<file path="src/rtl/reg_writeback_arbiter_pkg.sv">
// Shared constants and types for the register-file writeback arbiter.
//   DATA_W / ADDR_W / NUM_REGS : register file geometry
//   SRC_ALU / SRC_MEM          : encoding of wr_src
//   wb_entry_t                 : one queued writeback (destination + data)
package reg_writeback_arbiter_pkg;
    localparam int DATA_W   = 16;
    localparam int ADDR_W   = 3;
    localparam int NUM_REGS = 8;

    localparam logic SRC_ALU = 1'b0;
    localparam logic SRC_MEM = 1'b1;

    typedef struct packed {
        logic [ADDR_W-1:0] addr;
        logic [DATA_W-1:0] data;
    } wb_entry_t;
endpackage

</file>
<file path="src/rtl/wb_fifo.sv">
// Small synchronous FIFO used as a per-source writeback queue.
//   clk, reset : rising-edge clock, synchronous active-high reset
//   i_push     : write i_data (ignored when full, even if popping this cycle)
//   i_pop      : drop the head entry (ignored when empty)
//   o_head     : current head entry
//   o_empty    : no entries held
//   o_full     : DEPTH entries held
module wb_fifo #(
    parameter int WIDTH = 19,
    parameter int DEPTH = 2
) (
    input  logic             clk,
    input  logic             reset,
    input  logic             i_push,
    input  logic [WIDTH-1:0] i_data,
    input  logic             i_pop,
    output logic [WIDTH-1:0] o_head,
    output logic             o_empty,
    output logic             o_full
);
    localparam int PW = $clog2(DEPTH);

    logic [WIDTH-1:0] r_mem [DEPTH];
    logic [PW-1:0]    r_wp, r_rp;
    logic [PW:0]      r_cnt;
    logic             w_push, w_pop;

    assign o_empty = (r_cnt == '0);
    assign o_full  = (r_cnt == (PW+1)'(DEPTH));
    assign o_head  = r_mem[r_rp];
    assign w_push  = i_push && !o_full;
    assign w_pop   = i_pop && !o_empty;

    // Pointers wrap naturally because DEPTH is a power of two.
    always_ff @(posedge clk) begin
        if (reset) begin
            r_wp  <= '0;
            r_rp  <= '0;
            r_cnt <= '0;
        end else begin
            if (w_push) r_wp <= r_wp + PW'(1);
            if (w_pop)  r_rp <= r_rp + PW'(1);
            case ({w_push, w_pop})
                2'b10:   r_cnt <= r_cnt + (PW+1)'(1);
                2'b01:   r_cnt <= r_cnt - (PW+1)'(1);
                default: r_cnt <= r_cnt;
            endcase
        end
    end

    always_ff @(posedge clk) begin
        if (w_push) r_mem[r_wp] <= i_data;
    end
endmodule

</file>
<file path="src/rtl/reg_writeback_arbiter.sv">
// Shares the register-file write port between ALU and load writebacks.
// Each source feeds a queue; a round-robin arbiter drains the queue heads
// into registered wr_* outputs. A per-register pending-write counter set
// drives the busy vector used by issue for RAW/WAW hazard checks.
//   alu_* / mem_*  : valid/ready writeback requests
//   alloc_*        : issue-stage reservation of a future write
//   busy           : registers with outstanding writes
//   wr_*           : register file write port (wr_src 0 = ALU, 1 = MEM)
//   err_unalloc    : sticky, a write committed to a register with count 0
module reg_writeback_arbiter
    import reg_writeback_arbiter_pkg::*;
#(
    parameter int FIFO_DEPTH = 2,
    parameter int CNT_W      = 2
) (
    input  logic                clk,
    input  logic                reset,
    input  logic                alu_valid,
    output logic                alu_ready,
    input  logic [ADDR_W-1:0]   alu_addr,
    input  logic [DATA_W-1:0]   alu_data,
    input  logic                mem_valid,
    output logic                mem_ready,
    input  logic [ADDR_W-1:0]   mem_addr,
    input  logic [DATA_W-1:0]   mem_data,
    input  logic                alloc_valid,
    input  logic [ADDR_W-1:0]   alloc_addr,
    output logic                alloc_ready,
    output logic [NUM_REGS-1:0] busy,
    output logic                wr_en,
    output logic [ADDR_W-1:0]   wr_addr,
    output logic [DATA_W-1:0]   wr_data,
    output logic                wr_src,
    output logic                err_unalloc
);
    wb_entry_t w_alu_head, w_mem_head, w_ghead;
    logic      w_alu_empty, w_alu_full, w_mem_empty, w_mem_full;
    logic      w_grant, w_gsrc, w_alu_pop, w_mem_pop, w_alloc_fire;
    logic [NUM_REGS-1:0] w_inc, w_dec;

    logic                r_last;   // source granted most recently
    logic                r_wr_en, r_wr_src, r_err;
    logic [ADDR_W-1:0]   r_wr_addr;
    logic [DATA_W-1:0]   r_wr_data;
    logic [CNT_W-1:0]    r_cnt [NUM_REGS];

    // Readies come from registered state only; reset masks them.
    assign alu_ready   = !reset && !w_alu_full;
    assign mem_ready   = !reset && !w_mem_full;
    assign alloc_ready = !reset && (r_cnt[alloc_addr] != '1);
    assign w_alloc_fire = alloc_valid && alloc_ready;

    wb_fifo #(.WIDTH($bits(wb_entry_t)), .DEPTH(FIFO_DEPTH)) u_alu_q (
        .clk     (clk),
        .reset   (reset),
        .i_push  (alu_valid && alu_ready),
        .i_data  ({alu_addr, alu_data}),
        .i_pop   (w_alu_pop),
        .o_head  (w_alu_head),
        .o_empty (w_alu_empty),
        .o_full  (w_alu_full)
    );

    wb_fifo #(.WIDTH($bits(wb_entry_t)), .DEPTH(FIFO_DEPTH)) u_mem_q (
        .clk     (clk),
        .reset   (reset),
        .i_push  (mem_valid && mem_ready),
        .i_data  ({mem_addr, mem_data}),
        .i_pop   (w_mem_pop),
        .o_head  (w_mem_head),
        .o_empty (w_mem_empty),
        .o_full  (w_mem_full)
    );

    // Round robin: on a tie, the source not granted last wins; otherwise
    // whichever queue is non-empty. Only registered heads compete.
    always_comb begin
        w_grant = !w_alu_empty || !w_mem_empty;
        if (!w_alu_empty && !w_mem_empty) w_gsrc = ~r_last;
        else                              w_gsrc = !w_mem_empty;
        w_alu_pop = w_grant && (w_gsrc == SRC_ALU);
        w_mem_pop = w_grant && (w_gsrc == SRC_MEM);
        w_ghead   = (w_gsrc == SRC_MEM) ? w_mem_head : w_alu_head;
    end

    always_ff @(posedge clk) begin
        if (reset) begin
            r_last    <= SRC_ALU;
            r_wr_en   <= 1'b0;
            r_wr_addr <= '0;
            r_wr_data <= '0;
            r_wr_src  <= 1'b0;
        end else begin
            r_wr_en <= w_grant;
            if (w_grant) begin
                r_last    <= w_gsrc;
                r_wr_addr <= w_ghead.addr;
                r_wr_data <= w_ghead.data;
                r_wr_src  <= w_gsrc;
            end
        end
    end

    // Scoreboard: increment on accepted alloc, decrement when the write on
    // the output register commits; both at once cancel out.
    always_comb begin
        w_inc = '0;
        w_dec = '0;
        busy  = '0;
        for (int i = 0; i < NUM_REGS; i++) begin
            w_inc[i] = w_alloc_fire && (alloc_addr == ADDR_W'(i));
            w_dec[i] = r_wr_en && (r_wr_addr == ADDR_W'(i));
            busy[i]  = (r_cnt[i] != '0);
        end
    end

    always_ff @(posedge clk) begin
        if (reset) begin
            for (int i = 0; i < NUM_REGS; i++) r_cnt[i] <= '0;
            r_err <= 1'b0;
        end else begin
            for (int i = 0; i < NUM_REGS; i++) begin
                if (w_inc[i] && !w_dec[i])
                    r_cnt[i] <= r_cnt[i] + CNT_W'(1);
                else if (w_dec[i] && !w_inc[i] && r_cnt[i] != '0)
                    r_cnt[i] <= r_cnt[i] - CNT_W'(1);
            end
            // The write itself still goes ahead; only the flag records it.
            if (r_wr_en && r_cnt[r_wr_addr] == '0) r_err <= 1'b1;
        end
    end

    assign wr_en       = r_wr_en;
    assign wr_addr     = r_wr_addr;
    assign wr_data     = r_wr_data;
    assign wr_src      = r_wr_src;
    assign err_unalloc = r_err;
endmodule

</file>
<file path="config.mk">
export PLATFORM = ihp-sg13g2
export DESIGN_NAME = reg_writeback_arbiter
export DESIGN_NICKNAME = d
export VERILOG_FILES = /design/src/rtl/reg_writeback_arbiter_pkg.sv /design/src/rtl/wb_fifo.sv /design/src/rtl/reg_writeback_arbiter.sv
export SDC_FILE = /design/constraint.sdc
export NUM_CORES = 1
export LEC_CHECK = 0
export BUFFER_PORTS_ARGS = -buffer_cell sg13g2_buf_4
export CORE_AREA = 18 18 174 177
export DETAILED_ROUTE_END_ITERATION = 12
export DIE_AREA = 0 0 192 195
export GPL_TIMING_DRIVEN = 0
export PLACE_DENSITY = 0.71
export RECOVER_POWER = 50
export SETUP_SLACK_MARGIN = 0.02
export SLEW_MARGIN = 20
export SYNTH_ARGS = -nofsm -noshare
export SYNTH_HDL_FRONTEND = slang
export SYNTH_SLANG_ARGS = --single-unit
</file>
<file path="constraint.sdc">
create_clock -name clk -period 1.05 [get_ports clk]
set_input_delay 0.105 -clock clk [delete_from_list [all_inputs] [get_ports clk]]
set_output_delay 0.105 -clock clk [all_outputs]
set_load 0.1 [all_outputs]
</file>
<file path="ihp-sg13g2_excerpts/config.mk">
# Some lines of ihp-sg13g2/config.mk
# A value set with ?= is a default, which the design's own settings replace.
export DONT_USE_CELLS += \
sg13g2_lgcp_1 \
sg13g2_sighold \
sg13g2_slgcp_1 \
sg13g2_dfrbp_2
export IO_PLACER_V ?= Metal2
export IO_PLACER_H ?= Metal3
export MIN_ROUTING_LAYER    ?= Metal2
export MAX_ROUTING_LAYER    ?= Metal5
</file>
<file path="ihp-sg13g2_excerpts/tech.lef">
# Some lines of ihp-sg13g2/lef/sg13g2_tech.lef
LAYER Metal2
  TYPE ROUTING ;
  DIRECTION VERTICAL ;
  PITCH 0.48 ;
  WIDTH 0.20 ;
END Metal2
LAYER Metal3
  TYPE ROUTING ;
  DIRECTION HORIZONTAL ;
  PITCH 0.42 ;
  WIDTH 0.20 ;
END Metal3
LAYER Metal4
  TYPE ROUTING ;
  DIRECTION VERTICAL ;
  PITCH 0.48 ;
  WIDTH 0.20 ;
END Metal4
LAYER Metal5
  TYPE ROUTING ;
  DIRECTION HORIZONTAL ;
  PITCH 0.42 ;
  WIDTH 0.20 ;
END Metal5
# Some lines of ihp-sg13g2/lef/sg13g2_stdcell.lef
SITE CoreSite
  CLASS CORE ;
  SIZE 0.48 BY 3.78 ;
END CoreSite
</file>
<file path="ihp-sg13g2_excerpts/setRC.tcl">
# Some lines of ihp-sg13g2/setRC.tcl
# Resistance in kohm and capacitance in pF, per um of wire. Final timing uses extracted values instead.
set_layer_rc -layer Metal2 -resistance 2.53519E-03 -capacitance 1.69121E-04
set_layer_rc -layer Metal3 -resistance 1.54329E-03 -capacitance 1.82832E-04
set_layer_rc -layer Metal4 -resistance 6.31424E-04 -capacitance 1.66454E-04
set_layer_rc -layer Metal5 -resistance 6.84051E-04 -capacitance 8.57431E-05
set_wire_rc -signal -resistance 2.07259E-03 -capacitance 1.73072E-04
set_wire_rc -clock -resistance 2.48603E-03 -capacitance 1.44812E-04
</file>
<file path="ihp-sg13g2_excerpts/cells.lib">
/* Excerpt of the cell library that the flow read, with its values unchanged. Cells: for some kinds
   of gate, the type with the most instances after synthesis (run 1). It also covers part of the
   worst setup path after synthesis (run 1). Some of that path's arcs have their delay table, in
   full. The other tables are samples, cut to their first index points. Everything else is left out.
   */
/* ihp-sg13g2/lib/sg13g2_stdcell_typ_1p20V_25C.lib */
library (sg13g2_stdcell_typ_1p20V_25C) {
  delay_model : table_lookup;
  capacitive_load_unit (1,pf);
  leakage_power_unit : "1pW";
  time_unit : "1ns";
  voltage_unit : "1V";
  input_threshold_pct_fall : 50;
  input_threshold_pct_rise : 50;
  nom_temperature : 25;
  nom_voltage : 1.2;
  output_threshold_pct_fall : 50;
  output_threshold_pct_rise : 50;
  slew_lower_threshold_pct_fall : 20;
  slew_lower_threshold_pct_rise : 20;
  slew_upper_threshold_pct_fall : 80;
  slew_upper_threshold_pct_rise : 80;
  operating_conditions (sg13g2_stdcell_typ_1p20V_25C) {
    process : 1;
    temperature : 25;
    voltage : 1.2;
  }
  lu_table_template (TIMING_DELAY_7x7ds1) {
    variable_1 : input_net_transition;
    variable_2 : total_output_net_capacitance;
  }
  power_lut_template (passive_POWER_7x1ds1) {
    variable_1 : input_transition_time;
  }
  cell (sg13g2_and2_1) {
    area : 9.072;
    pin (X) {
      direction : "output";
      function : "(A*B)";
      max_capacitance : 0.3;
      timing () {
        related_pin : "B";
        timing_sense : positive_unate;
        timing_type : combinational;
        cell_rise (TIMING_DELAY_7x7ds1) {
          index_1 ("0.0186, 0.0966, 0.174, 0.3294, 0.6408, 1.263, 2.5074");
          index_2 ("0.001, 0.0234, 0.039, 0.0648, 0.108, 0.18, 0.3");
          values ( \
            "0.0708644, 0.139707, 0.183297, 0.254913, 0.374553, 0.573992, 0.906072", \
            "0.101782, 0.171414, 0.21506, 0.286705, 0.406499, 0.60576, 0.938076", \
            "0.12286, 0.19369, 0.237393, 0.309169, 0.428788, 0.628273, 0.960245", \
            "0.153264, 0.226618, 0.270243, 0.341977, 0.461873, 0.661303, 0.993491", \
            "0.194895, 0.275986, 0.319144, 0.390797, 0.510158, 0.709518, 1.04161", \
            "0.249501, 0.343695, 0.388548, 0.460117, 0.57928, 0.778562, 1.11102", \
            "0.321032, 0.436225, 0.485923, 0.559083, 0.679413, 0.879465, 1.2122" \
          );
        }
      }
    }
    pin (A) {
      direction : "input";
      capacitance : 0.00254256;
      rise_capacitance : 0.00254437;
      fall_capacitance : 0.00254074;
    }
    pin (B) {
      direction : "input";
      capacitance : 0.00253612;
      rise_capacitance : 0.0025895;
      fall_capacitance : 0.00248274;
    }
  }
  cell (sg13g2_buf_4) {
    area : 14.5152;
    pin (X) {
      direction : "output";
      function : "A";
      max_capacitance : 1.2;
      timing () {
        related_pin : "A";
        timing_sense : positive_unate;
        timing_type : combinational;
        cell_fall (TIMING_DELAY_7x7ds1) {
          index_1 ("0.0186, 0.0966, 0.174, 0.3294, 0.6408, 1.263, 2.5074");
          index_2 ("0.001, 0.0936, 0.156, 0.2592, 0.432, 0.72, 1.2");
          values ( \
            "0.0624446, 0.126646, 0.162059, 0.219971, 0.3164, 0.47678, 0.744084", \
            "0.0998451, 0.165055, 0.200625, 0.258456, 0.354944, 0.515315, 0.782426", \
            "0.124525, 0.191821, 0.227359, 0.285247, 0.381483, 0.541902, 0.809068", \
            "0.159644, 0.231784, 0.267445, 0.325087, 0.421314, 0.581694, 0.848629", \
            "0.206049, 0.287523, 0.324136, 0.381138, 0.476863, 0.636349, 0.903047", \
            "0.260422, 0.356317, 0.393672, 0.451581, 0.546171, 0.704788, 0.970741", \
            "0.316414, 0.433542, 0.476436, 0.536923, 0.632485, 0.792146, 1.05667" \
          );
        }
      }
    }
    pin (A) {
      direction : "input";
      capacitance : 0.00370215;
      rise_capacitance : 0.0038592;
      fall_capacitance : 0.00354511;
    }
  }
  cell (sg13g2_dfrbpq_1) {
    area : 48.9888;
    cell_leakage_power : 510.516;
    pin (Q) {
      direction : "output";
      function : "IQ";
      max_capacitance : 0.3;
    }
    pin (CLK) {
      direction : "input";
      capacitance : 0.00276968;
      rise_capacitance : 0.00296935;
      fall_capacitance : 0.00253673;
      internal_power () {
        rise_power (passive_POWER_7x1ds1) {
          index_1 ("0.0186, 0.0966, 0.174");
          values ( \
            "0.0110468, 0.0106605, 0.0106869" \
          );
        }
      }
    }
    pin (D) {
      direction : "input";
      capacitance : 0.00141962;
      rise_capacitance : 0.00140953;
      fall_capacitance : 0.00142972;
    }
    pin (RESET_B) {
      direction : "input";
      capacitance : 0.00508666;
      rise_capacitance : 0.00509659;
      fall_capacitance : 0.00507838;
    }
    ff (IQ,IQN) {
      clear : "RESET_B'";
      clocked_on : "CLK";
      next_state : "D";
    }
  }
  cell (sg13g2_mux2_1) {
    area : 18.144;
    cell_leakage_power : 246.339;
    pin (X) {
      direction : "output";
      function : "(!S*A0)+(S*A1)";
      max_capacitance : 0.3;
    }
    pin (A0) {
      direction : "input";
      capacitance : 0.00278055;
      rise_capacitance : 0.00282301;
      fall_capacitance : 0.00273808;
    }
    pin (A1) {
      direction : "input";
      capacitance : 0.00288461;
      rise_capacitance : 0.0029269;
      fall_capacitance : 0.00284232;
    }
    pin (S) {
      direction : "input";
      capacitance : 0.00505031;
      rise_capacitance : 0.00509659;
      fall_capacitance : 0.00500403;
    }
  }
  cell (sg13g2_nand2b_1) {
    area : 9.072;
    pin (Y) {
      direction : "output";
      function : "!(!A_N*B)";
      max_capacitance : 0.3;
      timing () {
        related_pin : "A_N";
        timing_sense : positive_unate;
        timing_type : combinational;
        cell_rise (TIMING_DELAY_7x7ds1) {
          index_1 ("0.0186, 0.0966, 0.174, 0.3294, 0.6408, 1.263, 2.5074");
          index_2 ("0.001, 0.0234, 0.039, 0.0648, 0.108, 0.18, 0.3");
          values ( \
            "0.0520899, 0.117563, 0.161084, 0.23316, 0.35317, 0.5536, 0.887144", \
            "0.0854411, 0.151485, 0.195193, 0.267197, 0.387421, 0.587662, 0.921631", \
            "0.106475, 0.173123, 0.216762, 0.288729, 0.409, 0.609352, 0.943071", \
            "0.136113, 0.205001, 0.248552, 0.320037, 0.440378, 0.640785, 0.97438", \
            "0.176159, 0.251246, 0.294552, 0.365985, 0.48575, 0.68581, 1.01954", \
            "0.230913, 0.318409, 0.361631, 0.432675, 0.552261, 0.75204, 1.08467", \
            "0.301708, 0.409804, 0.456663, 0.529058, 0.649462, 0.848381, 1.18183" \
          );
        }
      }
    }
    pin (A_N) {
      direction : "input";
      capacitance : 0.00224218;
      rise_capacitance : 0.0022721;
      fall_capacitance : 0.00221226;
    }
    pin (B) {
      direction : "input";
      capacitance : 0.00302537;
      rise_capacitance : 0.00314371;
      fall_capacitance : 0.00290704;
    }
  }
  cell (sg13g2_nor2_1) {
    area : 7.2576;
    cell_leakage_power : 82.9235;
    pin (Y) {
      direction : "output";
      function : "!(A+B)";
      max_capacitance : 0.3;
    }
    pin (A) {
      direction : "input";
      capacitance : 0.00304068;
      rise_capacitance : 0.00301218;
      fall_capacitance : 0.00306918;
    }
    pin (B) {
      direction : "input";
      capacitance : 0.00291906;
      rise_capacitance : 0.00299277;
      fall_capacitance : 0.00284534;
    }
  }
  cell (sg13g2_o21ai_1) {
    area : 9.072;
    cell_leakage_power : 126.64;
    pin (Y) {
      direction : "output";
      function : "!((A1+A2)*B1)";
      max_capacitance : 0.3;
    }
    pin (A1) {
      direction : "input";
      capacitance : 0.00337155;
      rise_capacitance : 0.00346418;
      fall_capacitance : 0.00327892;
    }
    pin (A2) {
      direction : "input";
      capacitance : 0.0033406;
      rise_capacitance : 0.00352754;
      fall_capacitance : 0.00315366;
    }
    pin (B1) {
      direction : "input";
      capacitance : 0.00320963;
      rise_capacitance : 0.00329962;
      fall_capacitance : 0.00311964;
    }
  }
}
</file>
# Yosys cells after proc, flatten, opt, wreduce, memory -nomap -nowiden
# Memory sizes are Yosys's and may differ from the RTL's. A register that Yosys moved wholly into a read port is not among the register bits.
# Index checks and enable logic that the tools add are counted.
[totals] regBits=30 ramBits=92 out_inout_bits=33 wordCells=256 memories=3
[mem_list] name="u_alu_q.r_mem" words=2 width=19 read_ports=1 rd_clocked_by_memory_dff=1 wr=1 line="wb_fifo.sv:23" rtl="logic [WIDTH-1:0] r_mem [DEPTH];"
[mem_list] name="u_mem_q.r_mem" words=2 width=19 read_ports=1 rd_clocked_by_memory_dff=1 wr=1 line="wb_fifo.sv:23"
[mem_list] name="r_cnt" words=8 width=2 read_ports=10 rd_clocked_by_memory_dff=1 wr=8 line="reg_writeback_arbiter.sv:45" rtl="logic [CNT_W-1:0] r_cnt [NUM_REGS];"
[classes] addsub=24 n_eq_ne=21 mux=88 bitwise=18 reduce_logical=91
[ops] operator="two-way mux 1 bit" n=67
[ops] operator="logical AND 1 bit" n=54
[ops] operator="two-way mux 2 bit" n=16
[ops] operator="equality test 3 bit (second input constant)" n=8
[ops] operator="zero test 1 bit" n=21
[ops] operator="adder 2 x 1 -> 2 bit (second input constant)" n=10
[ops] operator="nonzero test 2 bit" n=10
[ops] operator="subtractor 2 x 1 -> 2 bit (second input constant)" n=10
[ops] operator="two-way mux 19 bit" n=1
[ops] operator="bitwise OR 1 bit" n=16
[ops] operator="equality test 3 x 2 -> 1 bit (second input constant)" n=4
[ops] operator="equality test 2 bit (second input constant)" n=4
[ops] operator="case mux 2 bit (2 select lines)" n=2
[ops] operator="equality test 3 x 1 -> 1 bit (second input constant)" n=2
[ops] operator="zero test 2 bit" n=3
[ops] operator="zero test 3 bit" n=2
[ops] operator="two-way mux 3 bit" n=2
[ops] operator="adder 1 bit (second input constant)" n=4
[ops] operator="equality test 2 x 1 -> 1 bit (second input constant)" n=2
[ops] operator="!= test 2 bit (second input constant)" n=1
[ops] operator="inverter 1 bit" n=2
[ops] operator="logical OR 1 bit" n=1

# Depth between registers and ports, before layout
# Gate-level depths: netlist (run 1).
# An unclocked memory read counts as a cell.
[logic_depth] word_depth=13 mapped_depth=7

# By module
# From an unflattened synthesis (run 1), not the netlist that was laid out.
[hier_totals] hier_cells=548 area_unflattened_um2=11584.5
[modules_own_cells] mod="wb_fifo" instances=2 cells_per_inst=131 area_per_inst_um2=3563.5 seq_area_each_um2=2106.5
[modules_own_cells] mod="reg_writeback_arbiter" instances=1 cells_per_inst=286 area_per_inst_um2=4457.5 seq_area_each_um2=2008.5

# Least setup slack after synthesis (run 1)
# OpenSTA, ideal clock, no wires.
[synth_timing] path_type="register to register" startpoint="reg u_alu_q.r_cnt[0]" endpoint="mem u_alu_q.r_mem[1][10]" setup_ns=0.118 arrival_time_ns=1.181 setup_slack_ns=-0.249 path_stages_with_launch=7 path_buffers=2 synth_period_minus_slack_ns=1.299 cell_sequence="dfrbpq_1 nand2b_1 and2_1 nand3_1 buf_4 buf_16 mux2_1"
[synth_via] elab_chain_cells=7
[synth_rtl] item="start: declaration" line="wb_fifo.sv:25" rtl="logic [PW:0] r_cnt;"
[synth_rtl] item="start signal: assignment" line="wb_fifo.sv:44" rtl="2'b10: r_cnt <= r_cnt + (PW+1)'(1);"
[synth_rtl] item="start signal: assignment" line="wb_fifo.sv:45" rtl="2'b01: r_cnt <= r_cnt - (PW+1)'(1);"
[synth_rtl] item="start signal: assignment" line="wb_fifo.sv:46" rtl="default: r_cnt <= r_cnt;"
[synth_rtl] item="equality test 2 bit" line="wb_fifo.sv:29" rtl="assign o_full = (r_cnt == (PW+1)'(DEPTH));"
[synth_rtl] item="zero test 1 bit" line="reg_writeback_arbiter.sv:48" rtl="assign alu_ready = !reset && !w_alu_full;"
[synth_rtl] item="logical AND 1 bit" line="reg_writeback_arbiter.sv:48"
[synth_rtl] item="named net alu_ready" line="reg_writeback_arbiter.sv:19" rtl="output logic alu_ready,"
[synth_rtl] item="logical AND 1 bit" line="reg_writeback_arbiter.sv:56" rtl=".i_push (alu_valid && alu_ready),"
[synth_rtl] item="logical AND 1 bit" line="wb_fifo.sv:31" rtl="assign w_push = i_push && !o_full;"
[synth_rtl] item="two-way mux 1 bit" line="wb_fifo.sv:52" rtl="if (w_push) r_mem[r_wp] <= i_data;"
[synth_rtl] item="two-way mux 1 bit (implied by the code)" line="wb_fifo.sv:52"
[synth_rtl] item="end: declaration" line="wb_fifo.sv:23"
# The timed path passes the listed nets, and every way through them passes these cells.

# Worst setup path after layout (run 1)
[layout_timing] startpoint="in reset" endpoint="out alloc_ready"
[layout_via] elab_chain_cells=2
[layout_rtl] item="start: declaration" line="reg_writeback_arbiter.sv:17" rtl="input logic reset,"
[layout_rtl] item="zero test 1 bit" line="reg_writeback_arbiter.sv:50" rtl="assign alloc_ready = !reset && (r_cnt[alloc_addr] != '1);"
[layout_rtl] item="logical AND 1 bit" line="reg_writeback_arbiter.sv:50"
[layout_rtl] item="end: declaration" line="reg_writeback_arbiter.sv:28" rtl="output logic alloc_ready,"
# No other way between the ends.

# The excerpt's cells in the synthesized netlist (run 1)
[synth_cells_by_type] lib_cell="dfrbpq_1" n=127 area_um2=6221.6
[synth_cells_by_type] lib_cell="mux2_1" n=127 area_um2=2304.3
[synth_cells_by_type] lib_cell="nor2_1" n=37 area_um2=268.5
[synth_cells_by_type] lib_cell="o21ai_1" n=32 area_um2=290.3
[synth_cells_by_type] lib_cell="buf_4" n=10 area_um2=145.2
[synth_cells_by_type] lib_cell="and2_1" n=7 area_um2=63.5
[synth_cells_by_type] lib_cell="nand2b_1" n=7 area_um2=63.5
[synth_cells_by_type] lib_cell="types not in the excerpt (31)" n=223 area_um2=2614.0
[synth_cells_by_type] lib_cell="total" n=570 area_um2=11970.8

# Cell delays on the worst setup path before layout (run 1)
# OpenSTA, ideal clock, no wires.
[synth_launch] path_type="register to register" launch_clk_at_ns=0.0000
[synth_path_arcs] lib_cell="dfrbpq_1" arc="CLK -> Q" edge_in_out="rise -> rise" input_slew_ns=0.0000 load_cap_pF=0.0207 arc_delay_ns=0.2045 out_arrival_ns=0.2045
[synth_path_arcs] lib_cell="nand2b_1" arc="A_N -> Y" edge_in_out="rise -> rise" input_slew_ns=0.0926 load_cap_pF=0.0057 arc_delay_ns=0.0976 out_arrival_ns=0.3020
[synth_path_arcs] lib_cell="and2_1" arc="B -> X" edge_in_out="rise -> rise" input_slew_ns=0.0442 load_cap_pF=0.1031 arc_delay_ns=0.3715 out_arrival_ns=0.6735
[synth_path_arcs] lib_cell="nand3_1" arc="C -> Y" edge_in_out="rise -> fall" input_slew_ns=0.4249 load_cap_pF=0.0036 arc_delay_ns=0.1537 out_arrival_ns=0.8272
[synth_path_arcs] lib_cell="buf_4" arc="A -> X" edge_in_out="fall -> fall" input_slew_ns=0.0930 load_cap_pF=0.0618 arc_delay_ns=0.1409 out_arrival_ns=0.9681
[synth_path_arcs] lib_cell="buf_16" arc="A -> X" edge_in_out="fall -> fall" input_slew_ns=0.0619 load_cap_pF=0.0500 arc_delay_ns=0.0925 out_arrival_ns=1.0606
[synth_path_arcs] lib_cell="mux2_1" arc="S -> X" edge_in_out="fall -> rise" input_slew_ns=0.0267 load_cap_pF=0.0014 arc_delay_ns=0.1203 out_arrival_ns=1.1809
[synth_path_end] arrival_time_ns=1.1809 t_required_ns=0.9322 setup_slack_ns=-0.2487

==> results.py, run 1 <==
metrics = {
    "run_status": {
        "status": "finished, violations left",
        "violations": "fanout limit, setup timing",
    },
    "routing": {
        "vias": 5453,
        "via_per_inst": 5.70,
        "firstDrtPassIters": 4,
        "antenna_left": 0,
        "drt_iter0_drc": 306,
        "wl_um": 28200,
        "drc": 0,
        "wl_per_cell_um": 29.4,
    },
    "sta": {
        "hold_violations": 0,
        "grt_setup_unrepaired": "true",
        "fmax_mhz": 814,
        "tns_ns": -7.75,
        "slew_headroom_pct": 90.3,
        "setup_viol": 88,
        "worstMarginPinSlew_ns": 0.243,
        "drv_fanout": 1,
        "fin_skew_ns": 0.0128,
        "hold_ws_ns": 0.0269,
        "drv_slew": 0,
        "fin_crit_ns": 1.23,
        "worst_slack_ns": -0.178,
        "period_share_pct": 117,
    },
    "synth": {
        "ys_ff_latch": 127,
        "netlist_area_um2": 12000,
        "yosysTopAreaCell": "dfrbpq_1",
        "synth_area_leaders": "dfrbpq_1 (52%), mux2_1 (19%), buf_8 (2.6%)",
        "yosysUniqueCellTypes": 38,
        "syn_area_per_cell_um2": 21.0,
        "synth_top_area_share_pct": 52.0,
        "synthCells": 570,
        "ys_warn_count": 1,
        "synthFlopType": "dfrbpq_1",
        "yosysSeqAreaShare_pct": 52.0,
    },
    "clock_tree": {
        "cts_tree": "done",
        "clockRootBuffer": "buf_8",
        "clock_path_buffers": 3,
        "numCtsBuffers": 49,
        "clock_sinks": 127,
        "insertion_delay_ns": 0.37,
        "clk_transition_reported_paths_ns": 0.02,
        "cts-htree-levels": 5,
    },
    "setup_path": {
        "setup.worst_path.end_class": "primary output",
        "rr_worst_depth": 9,
        "crit_path_start": "reset",
        "endpoint": "alloc_ready",
        "reg2reg_from": "u_alu_q.r_cnt[0]",
        "cp.required_ns": 0.94,
        "rrSetupSlack_ns": -0.14,
        "critPathLaunchType": "primary input",
        "worstReg2RegEnd": "wr_data[4]",
        "crit_arrival_ns": 1.12,
        "crit_path_max_fanout": 8,
        "crit_type": "in2out",
    },
    "cells_and_area": {
        "synthToLayoutAreaGrowth_pct": 53.0,
        "nets": 1002,
        "drive_gt1_share_pct": 32.1,
        "final_cells": 957,
        "diodes": 0,
        "final_cell_mix": "mux2_1 (127), tiehi (127), dfrbpq_1 (104)",
        "final_util_pct": 76.0,
    },
    "global_routing": {
        "grt_overflow": 0,
        "grtUsageTotal_pct": 9.64,
        "grt_pass1_wl_um": 41200,
        "grt_pass1_vias": 5767,
        "grt_antenna_before_repair": 0,
        "grt_max_degree": 17,
    },
    "floorplanning": {
        "tap_cells": 0,
        "die_w_um": 192,
        "core_region_area_um2": 24100,
        "ios": 79,
        "initial_utilization_pct": 49.7,
        "std_cell_rows": 41,
        "die-height_um": 195,
        "die_area_um2": 37400,
    },
    "power": {
        "ir_worst_vdd_uv": 20200,
        "fin_total_pwr_w": 0.0198,
        "p_per_area_nw_per_um2": 1080,
        "leakagePower_nw": 567,
    },
    "placement": {
        "place.gp.congestion": 0.501,
        "numPortBuffers": 74,
        "dp.cells": 795,
        "dpl.hpwl_um": 18100,
    },
    "run": {
        "maxCapViolations": 0,
    },
    "worst_hold_path": {
        "min_path_type": "in2reg",
        "holdPathStages": 4,
    },
}
==> flip-flops by register name, indices dropped and copies added (netlist names), named ones only <==
name and cells:
wr_data 16, u_mem_q.r_mem 38, u_alu_q.r_mem 38, wr_en 1, wr_src 1, u_mem_q.r_rp 1
err_unalloc 1, u_alu_q.r_wp 1, wr_addr 3, u_alu_q.r_cnt 2, u_alu_q.r_rp 1, u_mem_q.r_cnt 2
u_mem_q.r_wp 1, r_cnt 16
==> kinds of logic (layout without fill, tap and decap cells) <==
kind of cell | Yosys count | count (layout) | synth area share, %
flops | 127 | 127 | 52.0
compound gates | 80 | 80 | 6.50
buf+inv | 54 | 315 | 6.52
simple gates | 171 | 171 | 13.9
xor+xnor | 7 | 7 | 0.849
mux | 130 | 130 | 20.2
other cells | 1 | 127 | 0.0606
==> repair_timing <==
item                       in CTS  in global routing
gates resized for setup       150                 59
setup endpoints to repair     116                122
hold buffers                   40                  0
hold endpoints to repair       77                  0
pin swaps                      40                 31
setup buffers                  62                 30
==> critical path, cell delays in order <==
cell	delay, ns
buf_8	0.05
buf_4	0.12
buf_4	0.12
buf_4	0.12
buf_4	0.11
buf_8	0.09
buf_2	0.10
buf_4	0.13
nor2_2	0.06
buf_8	0.11
==> metrics by stage <==
step / worst slack, ns / area [um2]
6_report: -0.178 / 18300
5_1_grt: -0.225 / 18300
4_1_cts: -0.187 / 18000
3_5_place_dp: -0.813 / 14200
3_3_place_gp: -0.107 / 14000
2_1_floorplan: -0.238 / 13000
==> cell type report <==
| type | instances | area (um2) |
|---|---|---|
| Sequential cell | 127 | 6260 |
| Fill cell | 925 | 5790 |
| Multi-Input combinational cell | 388 | 5100 |
| Timing Repair Buffer | 212 | 3670 |
| Clock buffer | 51 | 1520 |
| Tie cell | 127 | 922 |
| Buffer | 36 | 753 |
| Inverter | 15 | 90.7 |
| Clock inverter | 1 | 5.44 |
==> report_power, final <==
group	switching, W	internal (W)	total, W
clock network	0.00184	0.00453	0.00637
logic	0.00240	0.00248	0.00488
registers	0.000448	0.00805	0.00850
==> metal layers <==
layer	global-route usage [%]	wire, um	vias up
Metal1	-	-	2777
Metal5	0	0	-
Metal2	24.4	15900	2534
Metal3	15.0	11500	142
Metal4	0.0814	716	0
==> Yosys cell counts, drive strengths merged, types with 7 or more instances <==
cell	number
nor3	13
a22oi	15
buf	39
dfrbpq	127
nor4	12
mux2	127
nor2	43
or2	10
nor2b	18
and2	7
a21oi	29
inv	15
o21ai	32
nand3	19
nand2b	7
nand2	33
==> worst min path at each step <==
stage	start	slack (ns)	endpoint
final	alloc_addr[2]	0.03	r_cnt[2][1]
after global placement	wr_data[11]	0.29	wr_data[11]
after global routing	alloc_addr[2]	0.02	r_cnt[2][1]
after floorplan	mem_data[10]	0.23	u_mem_q.r_mem[0][10]
after CTS	alloc_addr[2]	0.005	r_cnt[2][1]
after detailed placement	wr_data[13]	0.30	wr_data[13]
No activity file was read; power rests on OpenSTA's default activity.
==> inputs of run 2 (changes only) <==
PLACE_DENSITY = 0.69   (was 0.71)
==> run 2 against run 1 <==
  * The run still ends with fanout limit, setup timing unresolved
  * Register-to-register slack better by 0.05 ns
  * First-iteration DRC count is 1.3% higher
  * Flip-flop and latch count stayed put
  * Final area is 1.1% lower
  * Total power is 1.1% lower
  * Via count is 1.9% lower
  * Clock power is 0.8% higher
  * Largest cell class unchanged
  * Highest routed layer unchanged
==> results.py, run 2 (same netlist as run 1, synthesis figures left out) <==
metrics = {
    "cells_and_area": {
        "final_cell_mix": "mux2_1 (127), tiehi (127), dfrbpq_1 (104)",
        "multi_input_area_um2": 5100,
        "nets": 997,
        "final_cells": 954,
        "diodes": 0,
        "regArea_um2": 6260,
        "synthToLayoutAreaGrowth_pct": 51.3,
        "drive_gt1_share_pct": 30.9,
        "nFillCells": 935,
        "top_regs": "u_alu_q.r_mem x38, u_mem_q.r_mem x38",
    },
    "sta": {
        "worst_slack_ns": -0.165,
        "grt_setup_unrepaired": "true",
        "fin_skew_ns": 0.00627,
        "setup_viol": 68,
        "drv_fanout": 1,
        "period_share_pct": 116,
        "fmax_mhz": 823,
        "worstMarginPinSlew_ns": 0.243,
        "drv_slew": 0,
        "hold_violations": 0,
        "fin_crit_ns": 1.21,
        "slew_headroom_pct": 90.3,
    },
    "global_routing": {
        "grt_overflow": 0,
        "grt_antenna_before_repair": 0,
        "grt_use_metal3_pct": 14.4,
        "grtUsageTotal_pct": 9.41,
        "grt.busiest_layer": "Metal2",
        "grt_use_metal2_pct": 24.1,
        "use_metal4_pct": 0.0233,
        "grt_max_degree": 17,
        "grt_pass1_vias": 5671,
        "grt_pass1_wl_um": 39800,
    },
    "routing": {
        "drt_iter0_drc": 310,
        "firstDrtPassIters": 5,
        "wl_um": 26700,
        "via_per_inst": 5.61,
        "antenna_left": 0,
        "vias": 5349,
        "drc": 0,
        "wl_per_cell_um": 27.9,
    },
    "floorplanning": {
        "tap_cells": 0,
        "die-height_um": 195,
        "die_w_um": 192,
        "std_cell_rows": 41,
        "ios": 79,
        "core_region_area_um2": 24100,
        "die_area_um2": 37400,
        "initial_utilization_pct": 49.7,
    },
    "setup_path": {
        "crit_path_max_fanout": 8,
        "critPathLaunchType": "primary input",
        "setup.worst_path.end_class": "primary output",
        "cp.required_ns": 0.94,
        "crit_arrival_ns": 1.11,
        "crit_type": "in2out",
    },
    "power": {
        "pwr-share-clk_pct": 32.8,
        "leakagePower_nw": 576,
        "ir_worst_vdd_uv": 10900,
        "pwr-share-seq_pct": 43.4,
        "p_switching_w": 0.00462,
        "p_per_area_nw_per_um2": 1080,
        "intPower_w": 0.0149,
        "swShare_pct": 23.7,
        "combPwrFrac_pct": 23.7,
        "fin_total_pwr_w": 0.0195,
    },
    "clock_tree": {
        "clock_sinks": 127,
        "clockRootBuffer": "buf_8",
        "numCtsBuffers": 49,
        "clk_transition_reported_paths_ns": 0.02,
        "cts_tree": "done",
        "cts-htree-levels": 5,
        "insertion_delay_ns": 0.37,
        "clock_path_buffers": 3,
    },
    "run_status": {
        "violations": "fanout limit, setup timing",
        "status": "finished, violations left",
    },
    "placement": {
        "dpl.hpwl_um": 17800,
        "numPortBuffers": 74,
        "place.gp.congestion": 0.499,
        "dp.cells": 795,
    },
    "run": {
        "maxCapViolations": 0,
    },
    "worst_hold_path": {
        "min_path_type": "in2reg",
    },
}
-- run 2: critical path, cell delays in order --
cell    delay, ns
buf_8        0.05
buf_4        0.11
buf_4        0.11
buf_4        0.13
buf_4        0.12
buf_8        0.09
buf_2        0.10
buf_4        0.13
nor2_2       0.06
buf_8        0.11
-- run 2: layout make-up --
cell class              instances  area share, %
multi-input cells             388           28.1
flip-flops and latches        127           34.6
clock buffers                  53           8.47
repair buffers                208           19.6
tie cells                     127           5.09
inverters                      15          0.491
plain buffers                  35           3.62
clock inverters                 1         0.0301
-- run 2: final timing paths --
kind / cells past startpoint / startpoint / slack (ns) / to
worst max-delay path: 10 / reset / -0.16 / alloc_ready
worst min-delay path: 4 / alloc_addr[2] / 0.02 / r_cnt[0][1]
worst max register to register: 8 / u_alu_q.r_cnt[0] / -0.09 / u_alu_q.r_mem[1][17]
worst min register to register: 2 / wr_data[13] / 0.30 / wr_data[13]
-- run 2: power groups by stage --
stage                     logic [W]  registers, W  clock network (W)
after floorplan             0.00207       0.00913                  0
after global placement      0.00359       0.00850                  0
after detailed placement    0.00372       0.00855                  0
after CTS                   0.00448       0.00849            0.00646
after global routing        0.00490       0.00857            0.00673
final                       0.00464       0.00848            0.00642
-- run 2: repair_timing --
| action | 4_1_cts | 5_1_grt |
|---|---|---|
| hold endpoints to repair | 77 | 0 |
| gates resized for setup | 147 | 56 |
| setup endpoints to repair | 114 | 112 |
| hold buffers | 39 | 0 |
| setup buffers | 64 | 22 |
| pin swaps | 27 | 38 |
-- run 2: metal layers --
layer   wire length [um]  part of all wire (%)
Metal5                 0                     0
Metal4               832                   3.1
Metal3             11000                    41
Metal2             14800                    56
-- run 2: through the flow --
| step | instance area (um2) | hold slack [ns] | setup TNS, ns | util [%] | setup slack [ns] |
|---|---|---|---|---|---|
| after floorplan | 13000 | 0.234 | -4.71 | - | -0.238 |
| after global placement | 14000 | 0.288 | -1.12 | 58.2 | -0.114 |
| after detailed placement | 14200 | 0.297 | -55.52 | 58.9 | -0.804 |
| after CTS | 18000 | 0.00218 | -2.05 | 74.5 | -0.169 |
| after global routing | 18100 | 0.00976 | -7.41 | 75.1 | -0.225 |
| final | 18100 | 0.0183 | -2.12 | 75.1 | -0.165 |
